### config.mk
export PLATFORM = asap7
export DESIGN_NAME = lcd_text_ctrl
export DESIGN_NICKNAME = d
export VERILOG_FILES = /design/src/rtl/lcd_pkg.sv /design/src/rtl/lcd_tick_gen.sv /design/src/rtl/lcd_text_ctrl.sv
export SDC_FILE = /design/constraint.sdc
export NUM_CORES = 1
export LEC_CHECK = 0
export CAP_MARGIN = 15
export CORE_AREA = 1.5 1.5 10.4 10.6
export CORNER = BC
export CTS_CLUSTER_SIZE = 14
export DETAILED_ROUTE_END_ITERATION = 12
export DIE_AREA = 0 0 11.9 12.1
export DONT_BUFFER_PORTS = 1
export GPL_TIMING_DRIVEN = 0
export PLACE_DENSITY = 0.77
export SYNTH_ARGS = -nofsm -noshare
export SYNTH_HDL_FRONTEND = slang
export SYNTH_HIERARCHICAL = 1
export SYNTH_MINIMUM_KEEP_SIZE = 0
export SYNTH_SLANG_ARGS = --single-unit
### constraint.sdc
# times in ps, capacitances in fF
create_clock -name SYS_clk -period 335 [get_ports SYS_clk]
set_clock_uncertainty 20 [all_clocks]
set_input_delay 16.75 -clock SYS_clk [delete_from_list [all_inputs] [get_ports SYS_clk]]
set_output_delay 16.75 -clock SYS_clk [all_outputs]
set_load 1 [all_outputs]
### src/rtl/lcd_pkg.sv
// Shared constants, state encodings and small helpers for the character-LCD controller.
package lcd_pkg;

  // HD44780 command bytes
  localparam logic [7:0] LCD_CLEAR     = 8'h01;
  localparam logic [7:0] LCD_HOME      = 8'h02;
  localparam logic [7:0] LCD_ENTRY_INC = 8'h06;
  localparam logic [7:0] LCD_DISP_ON   = 8'h0C;
  localparam logic [7:0] LCD_FUNC_8B2L = 8'h38;
  localparam logic [7:0] LCD_SET_DDRAM = 8'h80;

  // DDRAM start address of each display line
  localparam logic [7:0] LCD_LINE0_BASE = 8'h00;
  localparam logic [7:0] LCD_LINE1_BASE = 8'h40;
  localparam logic [7:0] LCD_LINE2_BASE = 8'h14;
  localparam logic [7:0] LCD_LINE3_BASE = 8'h54;

  // Per-transaction sequencer states
  typedef enum logic [2:0] {
    StPwrup,
    StSetup,
    StEnHi,
    StWait,
    StFetch,
    StIdle
  } lcd_state_e;

  // Which part of the overall job the sequencer is working on
  typedef enum logic [0:0] {
    PhInit,
    PhPaint
  } lcd_phase_e;

  function automatic logic [7:0] line_base(input logic [1:0] line);
    logic [7:0] base;
    base = LCD_LINE0_BASE;
    unique case (line)
      2'd0: base = LCD_LINE0_BASE;
      2'd1: base = LCD_LINE1_BASE;
      2'd2: base = LCD_LINE2_BASE;
      2'd3: base = LCD_LINE3_BASE;
    endcase
    return base;
  endfunction

  // Power-up command list, issued in index order
  function automatic logic [7:0] init_cmd(input logic [1:0] idx);
    logic [7:0] cmd;
    cmd = LCD_FUNC_8B2L;
    unique case (idx)
      2'd0: cmd = LCD_FUNC_8B2L;
      2'd1: cmd = LCD_DISP_ON;
      2'd2: cmd = LCD_ENTRY_INC;
      2'd3: cmd = LCD_CLEAR;
    endcase
    return cmd;
  endfunction

endpackage

### src/rtl/lcd_tick_gen.sv
// Free-running 1 us strobe: one-cycle pulse every TICK_DIV system clocks.
module lcd_tick_gen #(
  parameter int unsigned TICK_DIV = 125
) (
  input  logic SYS_clk,
  input  logic SYS_reset_n,
  output logic tick
);

  localparam int unsigned TW = $clog2(TICK_DIV);

  logic [TW-1:0] cnt;

  // Divider counter, wraps at TICK_DIV-1
  always_ff @(posedge SYS_clk or negedge SYS_reset_n) begin
    if (!SYS_reset_n) begin
      cnt <= '0;
    end else if (cnt == TW'(TICK_DIV - 1)) begin
      cnt <= '0;
    end else begin
      cnt <= cnt + TW'(1);
    end
  end

  assign tick = (cnt == TW'(TICK_DIV - 1));

endmodule

### src/rtl/lcd_text_ctrl.sv
// HD44780-class text controller: power-up init, then paints a LINES x COLS frame fetched
// from an external character store; repaints on request.
module lcd_text_ctrl import lcd_pkg::*; #(
  parameter int unsigned TICK_DIV   = 125,
  parameter int unsigned COLS       = 16,
  parameter int unsigned LINES      = 2,
  parameter int unsigned T_EN_US    = 1,
  parameter int unsigned T_CMD_US   = 50,
  parameter int unsigned T_CLR_US   = 2000,
  parameter int unsigned T_PWRUP_US = 15000,
  localparam int unsigned AW = (LINES * COLS > 1) ? $clog2(LINES * COLS) : 1
) (
  input  logic          SYS_clk,
  input  logic          SYS_reset_n,
  input  logic          refresh,
  output logic [AW-1:0] char_addr,
  input  logic [7:0]    char_data,
  output logic          busy,
  output logic [14:4]   pin
);

  localparam int unsigned DMAX = (T_PWRUP_US > T_CLR_US) ? T_PWRUP_US : T_CLR_US;
  localparam int unsigned DW   = $clog2(DMAX + 1);
  localparam int unsigned CW   = (COLS > 1) ? $clog2(COLS) : 1;

  logic          tick;
  lcd_state_e    state;
  lcd_phase_e    phase;
  logic [DW-1:0] dly;
  logic [1:0]    init_idx;
  logic [1:0]    line;
  logic [CW-1:0] col;
  logic [7:0]    db;
  logic          en;
  logic          rs;
  logic          pending;

  logic          dly_done;
  logic          last_col;
  logic          last_line;
  logic [DW-1:0] wait_load;

  lcd_tick_gen #(
    .TICK_DIV(TICK_DIV)
  ) u_tick_gen (
    .SYS_clk    (SYS_clk),
    .SYS_reset_n(SYS_reset_n),
    .tick       (tick)
  );

  assign dly_done  = (dly == '0);
  assign last_col  = (col == CW'(COLS - 1));
  assign last_line = (line == 2'(LINES - 1));

  // Clear and home need the long post-EN wait; everything else the short one
  always_comb begin
    wait_load = DW'(T_CMD_US - 1);
    if (!rs && (db == LCD_CLEAR || db == LCD_HOME)) begin
      wait_load = DW'(T_CLR_US - 1);
    end
  end

  // Sequencer: phase/item bookkeeping plus the SETUP / EN_HI / WAIT transaction timing
  always_ff @(posedge SYS_clk or negedge SYS_reset_n) begin
    if (!SYS_reset_n) begin
      state     <= StPwrup;
      phase     <= PhInit;
      dly       <= DW'(T_PWRUP_US - 1);
      init_idx  <= '0;
      line      <= '0;
      col       <= '0;
      char_addr <= '0;
      db        <= '0;
      en        <= 1'b0;
      rs        <= 1'b0;
      pending   <= 1'b0;
      busy      <= 1'b1;
    end else begin
      // Requests arriving while painting collapse into one repaint
      if (refresh && busy && phase == PhPaint) begin
        pending <= 1'b1;
      end

      unique case (state)
        StPwrup: begin
          if (tick) begin
            if (dly_done) begin
              phase    <= PhInit;
              init_idx <= '0;
              db       <= init_cmd(2'd0);
              rs       <= 1'b0;
              dly      <= '0;
              state    <= StSetup;
            end else begin
              dly <= dly - DW'(1);
            end
          end
        end

        StSetup: begin
          if (tick) begin
            if (dly_done) begin
              en    <= 1'b1;
              dly   <= DW'(T_EN_US - 1);
              state <= StEnHi;
            end else begin
              dly <= dly - DW'(1);
            end
          end
        end

        StEnHi: begin
          if (tick) begin
            if (dly_done) begin
              en    <= 1'b0;
              dly   <= wait_load;
              state <= StWait;
            end else begin
              dly <= dly - DW'(1);
            end
          end
        end

        StWait: begin
          if (tick) begin
            if (!dly_done) begin
              dly <= dly - DW'(1);
            end else if (phase == PhInit) begin
              rs    <= 1'b0;
              dly   <= '0;
              state <= StSetup;
              if (init_idx == 2'd3) begin
                phase <= PhPaint;
                line  <= '0;
                db    <= LCD_SET_DDRAM | line_base(2'd0);
              end else begin
                init_idx <= init_idx + 2'd1;
                db       <= init_cmd(init_idx + 2'd1);
              end
            end else if (!rs) begin
              // Set-DDRAM just finished: first character of this line
              col       <= '0;
              char_addr <= AW'(line * COLS);
              state     <= StFetch;
            end else if (!last_col) begin
              col       <= col + CW'(1);
              char_addr <= char_addr + AW'(1);
              state     <= StFetch;
            end else if (!last_line) begin
              line  <= line + 2'd1;
              db    <= LCD_SET_DDRAM | line_base(line + 2'd1);
              rs    <= 1'b0;
              dly   <= '0;
              state <= StSetup;
            end else if (pending || refresh) begin
              // A request seen during (or on the last tick of) the paint repaints once more
              pending <= 1'b0;
              line    <= '0;
              db      <= LCD_SET_DDRAM | line_base(2'd0);
              rs      <= 1'b0;
              dly     <= '0;
              state   <= StSetup;
            end else begin
              busy  <= 1'b0;
              state <= StIdle;
            end
          end
        end

        StFetch: begin
          db    <= char_data;
          rs    <= 1'b1;
          dly   <= '0;
          state <= StSetup;
        end

        StIdle: begin
          if (refresh) begin
            busy  <= 1'b1;
            phase <= PhPaint;
            line  <= '0;
            db    <= LCD_SET_DDRAM | line_base(2'd0);
            rs    <= 1'b0;
            dly   <= '0;
            state <= StSetup;
          end
        end

        default: begin
          state <= StPwrup;
        end
      endcase
    end
  end

  assign pin = {db, en, 1'b0, rs};

endmodule
Word-level counts from Yosys, hierarchy flattened
Cells that the tools add are included.
Widths: inputs -> output; s select.

word-level totals
  bits in registers = 50
  input port bits = 11
  output and inout bits = 17
  word-level logic and storage cells = 190

operators by class
  add/sub/neg operators = 6
  equality and inequality tests = 42
  mux-type cells = 102
  reduce and logical (&&, ||, !) cells = 27

operators with widths
  kind                   number
  $mux 14                12
  $mux 8                 11
  $pmux 14 s5            1
  $pmux 8 s4             2
  $mux 3                 14
  $ne 2x2->1 const B     17
  $mux 1                 33
  $mux 2                 15
  $pmux 7 s4             1
  $reduce_and 9->1       3
  $pmux 3 s6             1
  $reduce_and 8->1       2
  $logic_not 14->1       1
  $sub 14x1->14 const B  1
  $ne 4x4->1 const B     3
  $reduce_and 6->1       2
  $mux 11                1
  $eq 2x2->1 const B     5
  $mux 5                 2
  $reduce_and 5->1       2
  $ne 3x3->1 const B     3
  $eq 8x1->1 const B     1
  $eq 8x2->1 const B     1
  $mux 4                 2
  other kinds (28)       41

Logic depth before layout (Yosys ltp)
Gate-level depths: netlist of run 1.

  depth after elaboration = 11
  depth in mapped cells = 11
  gate-level depth less buffers = 9

By module
Netlist of run 1, hierarchy kept.

modules (own cells, without submodules)
  module         times used  cells an instance  area an instance (µm²)  sequential area each (µm²)
  lcd_text_ctrl  1           318                41.043                  16.300
  lcd_tick_gen   1           32                 5.074                   2.654

Least setup slack after synthesis of run 1
OpenSTA, ideal clock, no wires.

  path type = register -> register
  start = register u_tick_gen.cnt[2]
  end = register col[2]
  setup time = 14.9 ps
  arrival = 279.5 ps
  data required time = 300.1 ps
  setup slack = 20.6 ps
  cell stages (with the launch flop) = 11
  path buffers = 1
  clock period less this slack = 314.4 ps
  path through = DFFASRHQNx1 OR5x1 OR3x2 INVx1 AND4x1 INVx1 OR4x2 OR2x2 BUFx6f OR4x1 NAND2x1

between the ends
  word-level cells in the longest chain between the ends = 2

ends and longest elaborated chain
  what                               line                  text
  from (decl)                        lcd_tick_gen.sv:12    logic [TW-1:0] cnt;
  from (signal assigned)             lcd_tick_gen.sv:21    cnt <= cnt + TW'(1);
  $eq 7x7->1                         lcd_tick_gen.sv:25    assign tick = (cnt == TW'(TICK_DIV - 1));
  net tick                           lcd_text_ctrl.sv:26   logic tick;
  $reduce_and 5->1 (no source line)  n/a
  to (signal assigned)               lcd_text_ctrl.sv:146  col <= col + CW'(1);
  to (decl)                          lcd_text_ctrl.sv:32   logic [CW-1:0] col;

The timed path passes the listed nets, and every way through them passes these cells.
A chain may end at the register's enable or synchronous reset.

Worst setup path after layout of run 1
  start = register u_tick_gen.cnt[6]
  end = register col[2]

Same word-level chain as after synthesis.

==> qor.yml, run 1 <==
period_needed_ps: 325.6
wire_per_inst_um: 1.806
io_pins: 28
route.m3.wl_um: 452
area_delta_synth_final_pct: 16.53
setup_viol: 0
first_global_vias: 3196
vias: 3539
clk_path_buf_depth: 2
peakVddDrop_uv: 2210
routed_wirelength_um: 921
vias_per_cell: 6.939
final_common_cell: "BUFx2"
grt_max_degree: 29
nets: 454
chipHeight_um: 12.10
netlist_instances: 350
finalWeightedCongestion: 0.5551
p_sw_mw: 0.08765
n_antenna_cell: 0
grtUsageTotal_pct: 7.908
slew_headroom_pct: 71.90
status: "completed"
clockPowerShare_pct: 41.0
hold_ws_ps: 4.257
p_int_mw: 0.2077
drv_slew: 0
dr_wl_m4_um: 96
syn_avg_cell_area_um2: 0.1318
power_frac_comb_pct: 5.7
grt_pass1_wl_um: 1509
start_kind: "flop"
dpl.hpwl_um: 659.7
place_area_um2: 50.14
grt-ovfl-total: 0
cts_tree: "done"
critPathArrivalTime_ps: 338
final-hold-violation-count: 0
drc: 0
layout-drive-gt1-share_pct: 28.83
synth_warnings: 33
highest-signal-layer: "M5"
cap_viol_max_count: 0
numCtsBuffers: 5
synth.distinct_cells: 35
m2_length_um: 358
cp.required_ps: 347
drtIter0Drc: 77
p_sw_share_pct: 29.67
cts_root_buf: "BUFx2"
cts.clk_slew.worst_paths_ps: 35
insertion_delay_ps: 43
synth-seq-area-share_pct: 41.10
htreeDepth: 2
rows: 33
port_buffers: 0
dieArea_um2: 144.0
async_reset_ff_share_pct: 100.0
initial_core_util_pct: 58.44
tightest_slew_ps: 89.93
die_w_um: 11.90
timing.setup.tns_ps: 0
fin_crit_sh_pct: 97.20
crit_fanout: 7
core_um2: 78.91
p_seq_share_pct: 53.3
final_area_um2: 53.74
powerDensity_nw_per_um2: 5497
first_pass_iters: 3
synth_ff_type: "DFFASRHQNx1"
critical_path_class: "flop to flop"
leakage_nw: 32.84
rsz0062_at_grt: "false"
ant_nets: 0
clkSinkCount: 50
worstHoldPathType: "input pin to flop"
synth.cell_area_um2: 46.12
fmax_mhz: 3071
layout_common_cells: "BUFx2, DFFASRHQNx1, TIEHIx1"
ys_seq_elements: 50
cp-end-kind: "flop"
worst paths after layout:
path                                    from                 to  slack, ps  cells past startpoint
setup / recovery           u_tick_gen/cnt[6]             col[2]          9                     10
hold / removal                  char_data[5]              db[5]          4                      5
setup reg to reg           u_tick_gen/cnt[6]             col[2]          9                     10
hold reg to reg                      pending            pending         20                      1
max in group asynchronous        SYS_reset_n  u_tick_gen/cnt[1]        219                      6
min in group asynchronous        SYS_reset_n             dly[8]          5                      5
power groups by stage:
| stage | clock, mW | combinational [mW] | sequential, mW |
|---|---|---|---|
| finish | 0.121 | 0.0169 | 0.157 |
| CTS | 0.122 | 0.0167 | 0.157 |
| global route | 0.128 | 0.0185 | 0.157 |
| global placement | 0 | 0.00553 | 0.163 |
| detailed placement | 0 | 0.00553 | 0.163 |
| floorplan | 0 | 0.00549 | 0.163 |
per-stage QoR:
step	util [%]	std cells	power, mW	setup WS [ps]
2_1_floorplan	-	398	0.1681	20.61
3_3_place_gp	63.54	464	0.1681	2.715
3_5_place_dp	63.54	464	0.1681	2.456
4_1_cts	67.89	508	0.2967	8.845
5_1_grt	68.11	510	0.3043	1.373
6_report	68.11	510	0.2954	9.372
final cells by class:
class | count | area, um2
Timing Repair Buffer | 38 | 2.829
Multi-Input combinational cell | 237 | 23.50
Fill cell | 415 | 25.17
Tap cell | 66 | 1.925
Buffer | 19 | 1.735
Inverter | 41 | 1.793
Sequential cell | 50 | 18.95
Clock buffer | 6 | 0.5978
Tie cell | 51 | 2.231
Clock inverter | 2 | 0.1750
critical path: stages, from the launching register on:
cell and delay [ps]:
DFFASRHQNx1 49, OR5x1 42, OR3x2 32, INVx1 14, AND4x1 28, INVx1 10
OR4x2 40, OR2x2 22, BUFx6f 15, OR4x1 28, NAND2x1 9
layer usage:
| layer | track usage (%) | vias to the layer above |
|---|---|---|
| M1 | - | 1351 |
| M2 | 20.17 | 1940 |
| M3 | 15.38 | 235 |
| M4 | 1.784 | 13 |
| M5 | 1.267 | 0 |
| M6 | 0 | 0 |
| M7 | 0 | - |
synth_stat cells (2+ instances only):
master | n | area (um2)
OR4x2 | 2 | 0.2333
AO32x1 | 5 | 0.5832
NAND2x1 | 22 | 1.925
AO22x1 | 4 | 0.5249
OA21x2 | 20 | 2.041
OR5x1 | 4 | 0.4666
AOI21x1 | 14 | 1.633
OR4x1 | 4 | 0.4082
OR3x1 | 9 | 0.7873
BUFx6f | 4 | 0.5832
DFFASRHQNx1 | 50 | 18.95
OR2x2 | 8 | 0.6998
AOI22x1 | 3 | 0.4374
XOR2x2 | 2 | 0.3208
BUFx2 | 13 | 0.9477
AND3x2 | 4 | 0.4082
AND4x1 | 14 | 1.429
OAI21x1 | 14 | 1.633
AND4x2 | 2 | 0.2333
INVx1 | 41 | 1.793
AND2x2 | 19 | 1.662
NOR2x1 | 12 | 1.050
TIEHIx1 | 2 | 0.08748
AO21x1 | 44 | 3.849
OA211x2 | 4 | 0.4666
AND3x1 | 20 | 1.750
OAI22x1 | 2 | 0.2916
logic make-up (layout without fill, tap and decap cells):
family	Yosys count	count (layout)	synth area share (%)
buffers and inverters	60	106	7.651
DFF	50	50	41.10
AOI/OAI and AO/OA	111	111	25.17
and+or+nand+nor	124	124	25.10
xor gates and xnor gates	2	2	0.6955
other	3	51	0.2845
flip-flops by register name (all words and copies together), names as in the netlist:
signal          cells
busy                1
char_addr           5
col                 4
db                  8
dly                14
en                  1
init_idx            2
line                2
pending             1
phase               1
rs                  1
state               3
u_tick_gen/cnt      7
repair_timing:
item | CTS | global route
cloned | 0 | 0
endpoints found under the hold margin | 66 | 0
hold buffers | 34 | 0
setup buffers | 2 | 2
endpoints found under the setup margin | 1 | 1
pin swaps | 0 | 1
resized for setup | 0 | 0
Note: power is estimated with default switching activity, not from simulation.
==> inputs of run 2 (changes only) <==
- ABC_AREA: not set -> 1
- CORE_AREA: 1.5 1.5 10.4 10.6 -> 1.5 1.5 11.4 11.6
- DIE_AREA: 0 0 11.9 12.1 -> 0 0 12.9 13.1
==> run 2 against run 1 <==
Compared with the run above:
- sequential share of layout area is 5.8 points lower
- synthesized cell count is 25% higher
- design area is 20% higher
- hold slack worse by 0.77 ps
- global-route usage is 0.54 points lower
- utilization is 1.2 points lower
- largest power group unchanged
- highest routed layer unchanged
==> qor.yml, run 2 <==
cp-end-kind: "flop"  # unchanged
fill_cells: 504  # was 415
vias_per_cell: 6.293  # was 6.939
n_antenna_cell: 0  # unchanged
critPathLaunch: "u_tick_gen/cnt[4]"  # was u_tick_gen/cnt[6]
status: "completed"  # unchanged
crit_chain: "NOR2x2 > NAND3x2 > NOR2x2 > BUFx2 > INVx1 > NAND2x1 > NAND2x1 > NOR2x1 > OAI21x1 > BUFx6f > NAND2x1 > OAI21x1"  # was OR5x1 > OR3x2 > INVx1 > AND4x1 > INVx1 > OR4x2 > OR2x2 > BUFx6f > OR4x1 > NAND2x1
syn_avg_cell_area_um2: 0.1297  # was 0.1318 um2
top_register: "dly"  # unchanged
synth_warnings: 33  # unchanged
multi_input_area_um2: 33.49  # was 23.50 um2
finalWeightedCongestion: 0.5674  # was 0.5551
drtIter0Drc: 58  # was 77
grt-busiest-layer: "M3"  # was M2
slowest_delay_ps: 58  # was 49 ps
grt_use_m4_pct: 1.722  # was 1.784%
timing.setup.tns_ps: 0  # unchanged
r2r_start: "u_tick_gen/cnt[4]"  # was u_tick_gen/cnt[6]
async_reset_ff_share_pct: 100.0  # unchanged
leakage_nw: 35.16  # was 32.84 nW
cts_root_buf: "BUFx2"  # unchanged
vias: 3776  # was 3539
layout-drive-gt1-share_pct: 21.59  # was 28.83%
io_pins: 28  # unchanged
dieArea_um2: 169.0  # was 144.0 um2
area_delta_synth_final_pct: 13.11  # was 16.53%
layout_common_cells: "NAND2x1, INVx1, NOR2x1"  # was BUFx2, DFFASRHQNx1, TIEHIx1
clk_path_buf_depth: 2  # unchanged
nets: 538  # was 454
crit_top_cell: "NAND2x1"  # was INVx1
reg2reg_depth: 12  # was 10
cp.required_ps: 344  # was 347 ps
r2r_slack_ps: 15  # was 9 ps
synth_common_cells: "NAND2x1, INVx1, NOR2x1"  # was DFFASRHQNx1, AO21x1, INVx1
p_sw_mw: 0.1265  # was 0.08765 mW
insertion_delay_ps: 44  # was 43 ps
rows: 36  # was 33
cap_viol_max_count: 0  # unchanged
slew_headroom_pct: 53.76  # was 71.90%
ys_seq_elements: 50  # unchanged
htreeDepth: 2  # unchanged
netlist_instances: 438  # was 350
largest_register_ffs: 14  # unchanged
cpMaxStageDelayCell: "DFFASRHQNx1"  # unchanged
final_common_cell: "NAND2x1"  # was BUFx2
port_buffers: 0  # unchanged
cts.clk_slew.worst_paths_ps: 36  # was 35 ps
dpl.hpwl_um: 745.2  # was 659.7 um
drv_slew: 0  # unchanged
grt_use_m2_pct: 16.24  # was 20.17%
largestRegisters: "dly (14), db (8), u_tick_gen/cnt (7)"  # unchanged
rsz0062_at_grt: "false"  # unchanged
first_pass_iters: 3  # unchanged
grt_pass1_wl_um: 1658  # was 1509 um
grt_util_m3_pct: 16.30  # was 15.38%
drc: 0  # unchanged
crit_fanout: 10  # was 7
critical_path_class: "flop to flop"  # unchanged
p_seq_share_pct: 45.6  # was 53.3%
final-hold-violation-count: 0  # unchanged
synth_top_cell_by_area: "DFFASRHQNx1"  # unchanged
numCtsBuffers: 5  # unchanged
peakVddDrop_uv: 2657  # was 2210 uV
routed_wirelength_um: 978  # was 921 um
setup_viol: 0  # unchanged
clockPowerShare_pct: 34.4  # was 41.0%
synth-seq-area-share_pct: 33.36  # was 41.10%
synth.distinct_cells: 35  # unchanged
synthTopCellsByArea: "DFFASRHQNx1, NAND2x1, NOR2x1, OAI21x1, AOI21x1"  # was DFFASRHQNx1, AO21x1, OA21x2, NAND2x1, INVx1
core_um2: 96.05  # was 78.91 um2
clkSinkCount: 50  # unchanged
powerDensity_nw_per_um2: 5513  # was 5497 nW/um2
chipHeight_um: 13.10  # was 12.10 um
initial_core_util_pct: 59.15  # was 58.44%
synth.cell_area_um2: 56.82  # was 46.12 um2
period_needed_ps: 319.6  # was 325.6 ps
hold_ws_ps: 3.483  # was 4.257 ps
r2r_end: "dly[0]"  # was col[2]
p_int_mw: 0.2278  # was 0.2077 mW
fmax_mhz: 3129  # was 3071 MHz
synth_top_area_share_pct: 33.36  # was 41.10%
p_sw_share_pct: 35.70  # was 29.67%
power_frac_comb_pct: 20.0  # was 5.7%
yosysMostFrequentCell: "NAND2x1"  # was DFFASRHQNx1
start_kind: "flop"  # unchanged
synth_ff_type: "DFFASRHQNx1"  # unchanged
grtUsageTotal_pct: 7.369  # was 7.908%
cts_tree: "done"  # unchanged
cts-resized-gates: 0  # unchanged
worstHoldPathType: "input pin to flop"  # unchanged
first_global_vias: 3608  # was 3196
wire_per_inst_um: 1.630  # was 1.806 um
tightest_slew_ps: 148.0  # was 89.93 ps
die_w_um: 12.90  # was 11.90 um
ant_nets: 0  # unchanged
crit_path_end: "dly[0]"  # was col[2]
register_area_um2: 18.95  # unchanged
critPathArrivalTime_ps: 328  # was 338 ps
fin_crit_sh_pct: 95.40  # was 97.20%
grt-ovfl-total: 0  # unchanged
grt_max_degree: 39  # was 29
## run 2: changes by cell type after synthesis, sizes merged, moves of 13 or more
cell,delta
OAI21,+21
NAND3,+13
AND4,-14
AO21,-31
NAND2,+63
INV,+24
AND3,-13
NOR2,+51
## run 2: cell families after synthesis
| kind of cell | after synthesis | share of synthesized area, % |
|---|---|---|
| DFF | 50 | 33.36 |
| and+or+nand+nor | 204 | 37.49 |
| AOI/OAI and AO/OA | 90 | 17.78 |
| other | 3 | 0.2309 |
| buffers and inverters | 78 | 7.467 |
| xor gates and xnor gates | 13 | 3.669 |
## run 2: worst min path at each step
stage | from | endpoint | slack (ps) | cells past startpoint
finish | char_data[3] | db[3] | 3 | 7
floorplan | SYS_reset_n | busy | -29 | 0
global route | char_data[1] | db[1] | 3 | 7
CTS | char_data[3] | db[3] | 2 | 7
detailed placement | SYS_reset_n | dly[7] | -13 | 0
global placement | SYS_reset_n | u_tick_gen/cnt[6] | -14 | 0
## run 2: area by class of cell
type / count / area share [%]
flip-flops and latches: 50 / 29.49
tie cells: 51 / 3.471
clock buffers: 6 / 0.9301
plain buffers: 13 / 2.110
clock inverters: 2 / 0.2722
well taps: 72 / 3.267
inverters: 65 / 4.492
repair buffers: 34 / 3.857
multi-input cells: 307 / 52.11
## run 2: layer usage
| layer | wire length [um] | share of wire (%) |
|---|---|---|
| M2 | 363 | 37 |
| M3 | 524 | 54 |
| M4 | 63 | 6.4 |
| M5 | 26 | 2.7 |
| M6 | 0 | 0 |
| M7 | 0 | 0 |
## run 2: per-stage QoR
stage	std cells	setup slack (ps)	cell area (um2)	power, mW	utilization, %
global route	600	3.826	64.27	0.3682	66.91
floorplan	486	49.23	58.92	0.2217	-
global placement	558	26.66	61.02	0.2256	63.52
CTS	600	19.02	64.27	0.3571	66.91
finish	600	15.40	64.27	0.3543	66.91
detailed placement	558	22.85	61.02	0.2263	63.52
## run 2: critical path, delay by kind of cell (launching register included)
kind,cells,cell delay [ps]
buffers and inverters,3,72
AND/OR/NAND/NOR,7,119
AO/OA/AOI/OAI,2,29
flip-flops,1,58
## run 2: power by group through the flow
| stage | clock network [mW] | registers (mW) | logic [mW] |
|---|---|---|---|
| 2_1_floorplan | 0 | 0.166 | 0.0560 |
| 6_report | 0.122 | 0.162 | 0.0708 |
| 4_1_cts | 0.125 | 0.162 | 0.0707 |
| 3_3_place_gp | 0 | 0.166 | 0.0593 |
| 3_5_place_dp | 0 | 0.166 | 0.0599 |
| 5_1_grt | 0.131 | 0.162 | 0.0747 |
## run 2: timing repair
action,CTS,global route
hold endpoints to repair,66,0
setup buffers,0,0
hold buffers,34,0
==> inputs of run 3 (changes only) <==
- CORE_AREA: 1.5 1.5 11.4 11.6 -> 1.5 1.5 11.8 12
- DIE_AREA: 0 0 12.9 13.1 -> 0 0 13.3 13.5
- PLACE_DENSITY: 0.77 -> 0.72
- clock period: 335 -> 400 ps (I/O delays scaled with it)
==> run 3 against run 2 <==
Compared with the run above:
- the run now ends with negative hold slack unresolved
- power decreased by 15%
- non-clock buffer count decreased by 4
- largest power group unchanged
- sequential cell count unchanged
- sequential power decreased by 17%
- clock power decreased by 11%
- die area increased by 6.2%
- critical endpoint is now dly[11]
- via count increased by 0.72%
==> qor.yml, run 3 (synthesis results as in run 2) <==
layout-drive-gt1-share_pct: 20.99  # was 21.59%
cp-end-kind: "flop"  # unchanged
largest_register_ffs: 14  # unchanged
route.m3.wl_um: 532  # was 524 um
fmax_mhz: 3157  # was 3129 MHz
grt_pass1_wl_um: 1640  # was 1658 um
insertion_delay_ps: 43  # was 44 ps
cts.clk_slew.worst_paths_ps: 33  # was 36 ps
vias_per_cell: 6.338  # was 6.293
cts_root_buf: "BUFx2"  # unchanged
leakage_nw: 35.03  # was 35.16 nW
status: "finished with violations"  # was completed
critical_path_class: "flop to flop"  # unchanged
fin_util_pct: 60.96  # was 66.91%
area_delta_synth_final_pct: 12.93  # was 13.11%
n_antenna_cell: 0  # unchanged
critPathArrivalTime_ps: 325  # was 328 ps
period_needed_ps: 316.7  # was 319.6 ps
powerDensity_nw_per_um2: 4710  # was 5513 nW/um2
grt-ovfl-total: 0  # unchanged
tightest_slew_ps: 183.8  # was 148.0 ps
dr_wl_m4_um: 74  # was 63 um
numCtsBuffers: 5  # unchanged
crit_fanout: 10  # unchanged
routed_wirelength_um: 1004  # was 978 um
instances_no_fill: 600  # unchanged
die_w_um: 13.30  # was 12.90 um
cap_viol_max_count: 0  # unchanged
drc: 0  # unchanged
clk_path_buf_depth: 2  # unchanged
setup_viol: 0  # unchanged
largestRegisters: "dly (14), db (8), u_tick_gen/cnt (7)"  # unchanged
finalWeightedCongestion: 0.5322  # was 0.5674
top_register: "dly"  # unchanged
layout_common_cells: "NAND2x1, INVx1, NOR2x1"  # unchanged
drtIter0Drc: 116  # was 58
cts_tree: "done"  # unchanged
first_pass_iters: 2  # was 3
peakVddDrop_uv: 2265  # was 2657 uV
cts_setup_buffers: 0  # unchanged
dieArea_um2: 179.6  # was 169.0 um2
final_common_cell: "NAND2x1"  # unchanged
grt_max_degree: 51  # was 39
cts-resized-gates: 0  # unchanged
clkSinkCount: 50  # unchanged
ant_nets: 0  # unchanged
violations: "negative hold slack"
core_um2: 105.3  # was 96.05 um2
slew_headroom_pct: 42.56  # was 53.76%
hold_ws_ps: -1.278  # was 3.483 ps
vias: 3803  # was 3776
start_kind: "flop"  # unchanged
initial_core_util_pct: 53.97  # was 59.15%
chipHeight_um: 13.50  # was 13.10 um
worstHoldPathType: "input pin to asynchronous set/reset pin"  # was input pin to flop
htreeDepth: 2  # unchanged
io_pins: 28  # unchanged
drv_slew: 0  # unchanged
post-place-cells: 562  # was 558
nets: 534  # was 538
wire_per_inst_um: 1.673  # was 1.630 um
port_buffers: 0  # unchanged
r2r_slack_ps: 83  # was 15 ps
timing.setup.tns_ps: 0  # unchanged
fin_crit_sh_pct: 79.18  # was 95.40%
m2_length_um: 371  # was 363 um
final-hold-violation-count: 1  # was 0
cp.required_ps: 409  # was 344 ps
rsz0062_at_grt: "false"  # unchanged
dpl.hpwl_um: 758.3  # was 745.2 um
rows: 38  # was 36
grtUsageTotal_pct: 6.881  # was 7.369%
first_global_vias: 3610  # was 3608
-- run 3: changes by cell type in the layout (fill, tap and decap cells not counted), sizes merged --
cell  before  now
BUF       53   51
INV       67   65
-- run 3: through the flow --
step           power, mW  setup WS, ps  cell area, um2
4_1_cts           0.3043         84.38           64.17
3_3_place_gp      0.1890         90.63           61.13
6_report          0.3022         83.26           64.17
5_1_grt           0.3133         71.87           64.17
3_5_place_dp      0.1898         89.93           61.13
2_1_floorplan     0.1857         114.2           58.92
-- run 3: cell type report --
class	instances	area [um2]
Sequential cell	50	18.95
Multi-Input combinational cell	307	33.49
Inverter	65	2.887
Fill cell	567	41.10
Timing Repair Buffer	30	2.187
Tie cell	51	2.231
Clock buffer	8	0.8456
Buffer	13	1.356
Tap cell	76	2.216
-- run 3: critical path, cell delays in order (launching register included) --
cell         delay, ps
DFFASRHQNx1         57
NOR2x2              20
NAND3x2             19
NOR2x2              19
BUFx2               29
INVx1               18
NAND2x1             13
NAND2x1             15
NOR2x1              23
OAI21x1             23
BUFx6f              24
NAND2x1             10
OAI21x1              6
-- run 3: timing repair --
action                     in CTS  in global routing
hold endpoints to repair       66                  0
hold buffers                   30                  0
setup endpoints to repair       0                  0
-- run 3: report_power, final --
group	internal [mW]	leakage, nW	switching (mW)
clock network	0.0485	0.641	0.0597
registers	0.130	5.48	0.00534
logic	0.0221	28.9	0.0364
-- run 3: routing by layer --
metal | global-route usage (%) | part of all wire (%) | up-vias
M1 | - | - | 1500
M2 | 14.98 | 37 | 2127
M3 | 14.99 | 53 | 150
M4 | 1.749 | 7.4 | 26
M5 | 1.550 | 2.5 | 0
M6 | 0 | 0 | 0
M7 | 0 | 0 | -
-- run 3: path summary, 6_finish.rpt --
check                             startpoint      end  cells after the start
max                        u_tick_gen/cnt[2]  dly[11]                     12
min                              SYS_reset_n   dly[3]                      2
max reg2reg                u_tick_gen/cnt[2]  dly[11]                     12
min reg2reg                          dly[13]  dly[13]                      1
max in group asynchronous        SYS_reset_n     busy                      2
min in group SYS_clk            char_data[2]    db[2]                      6
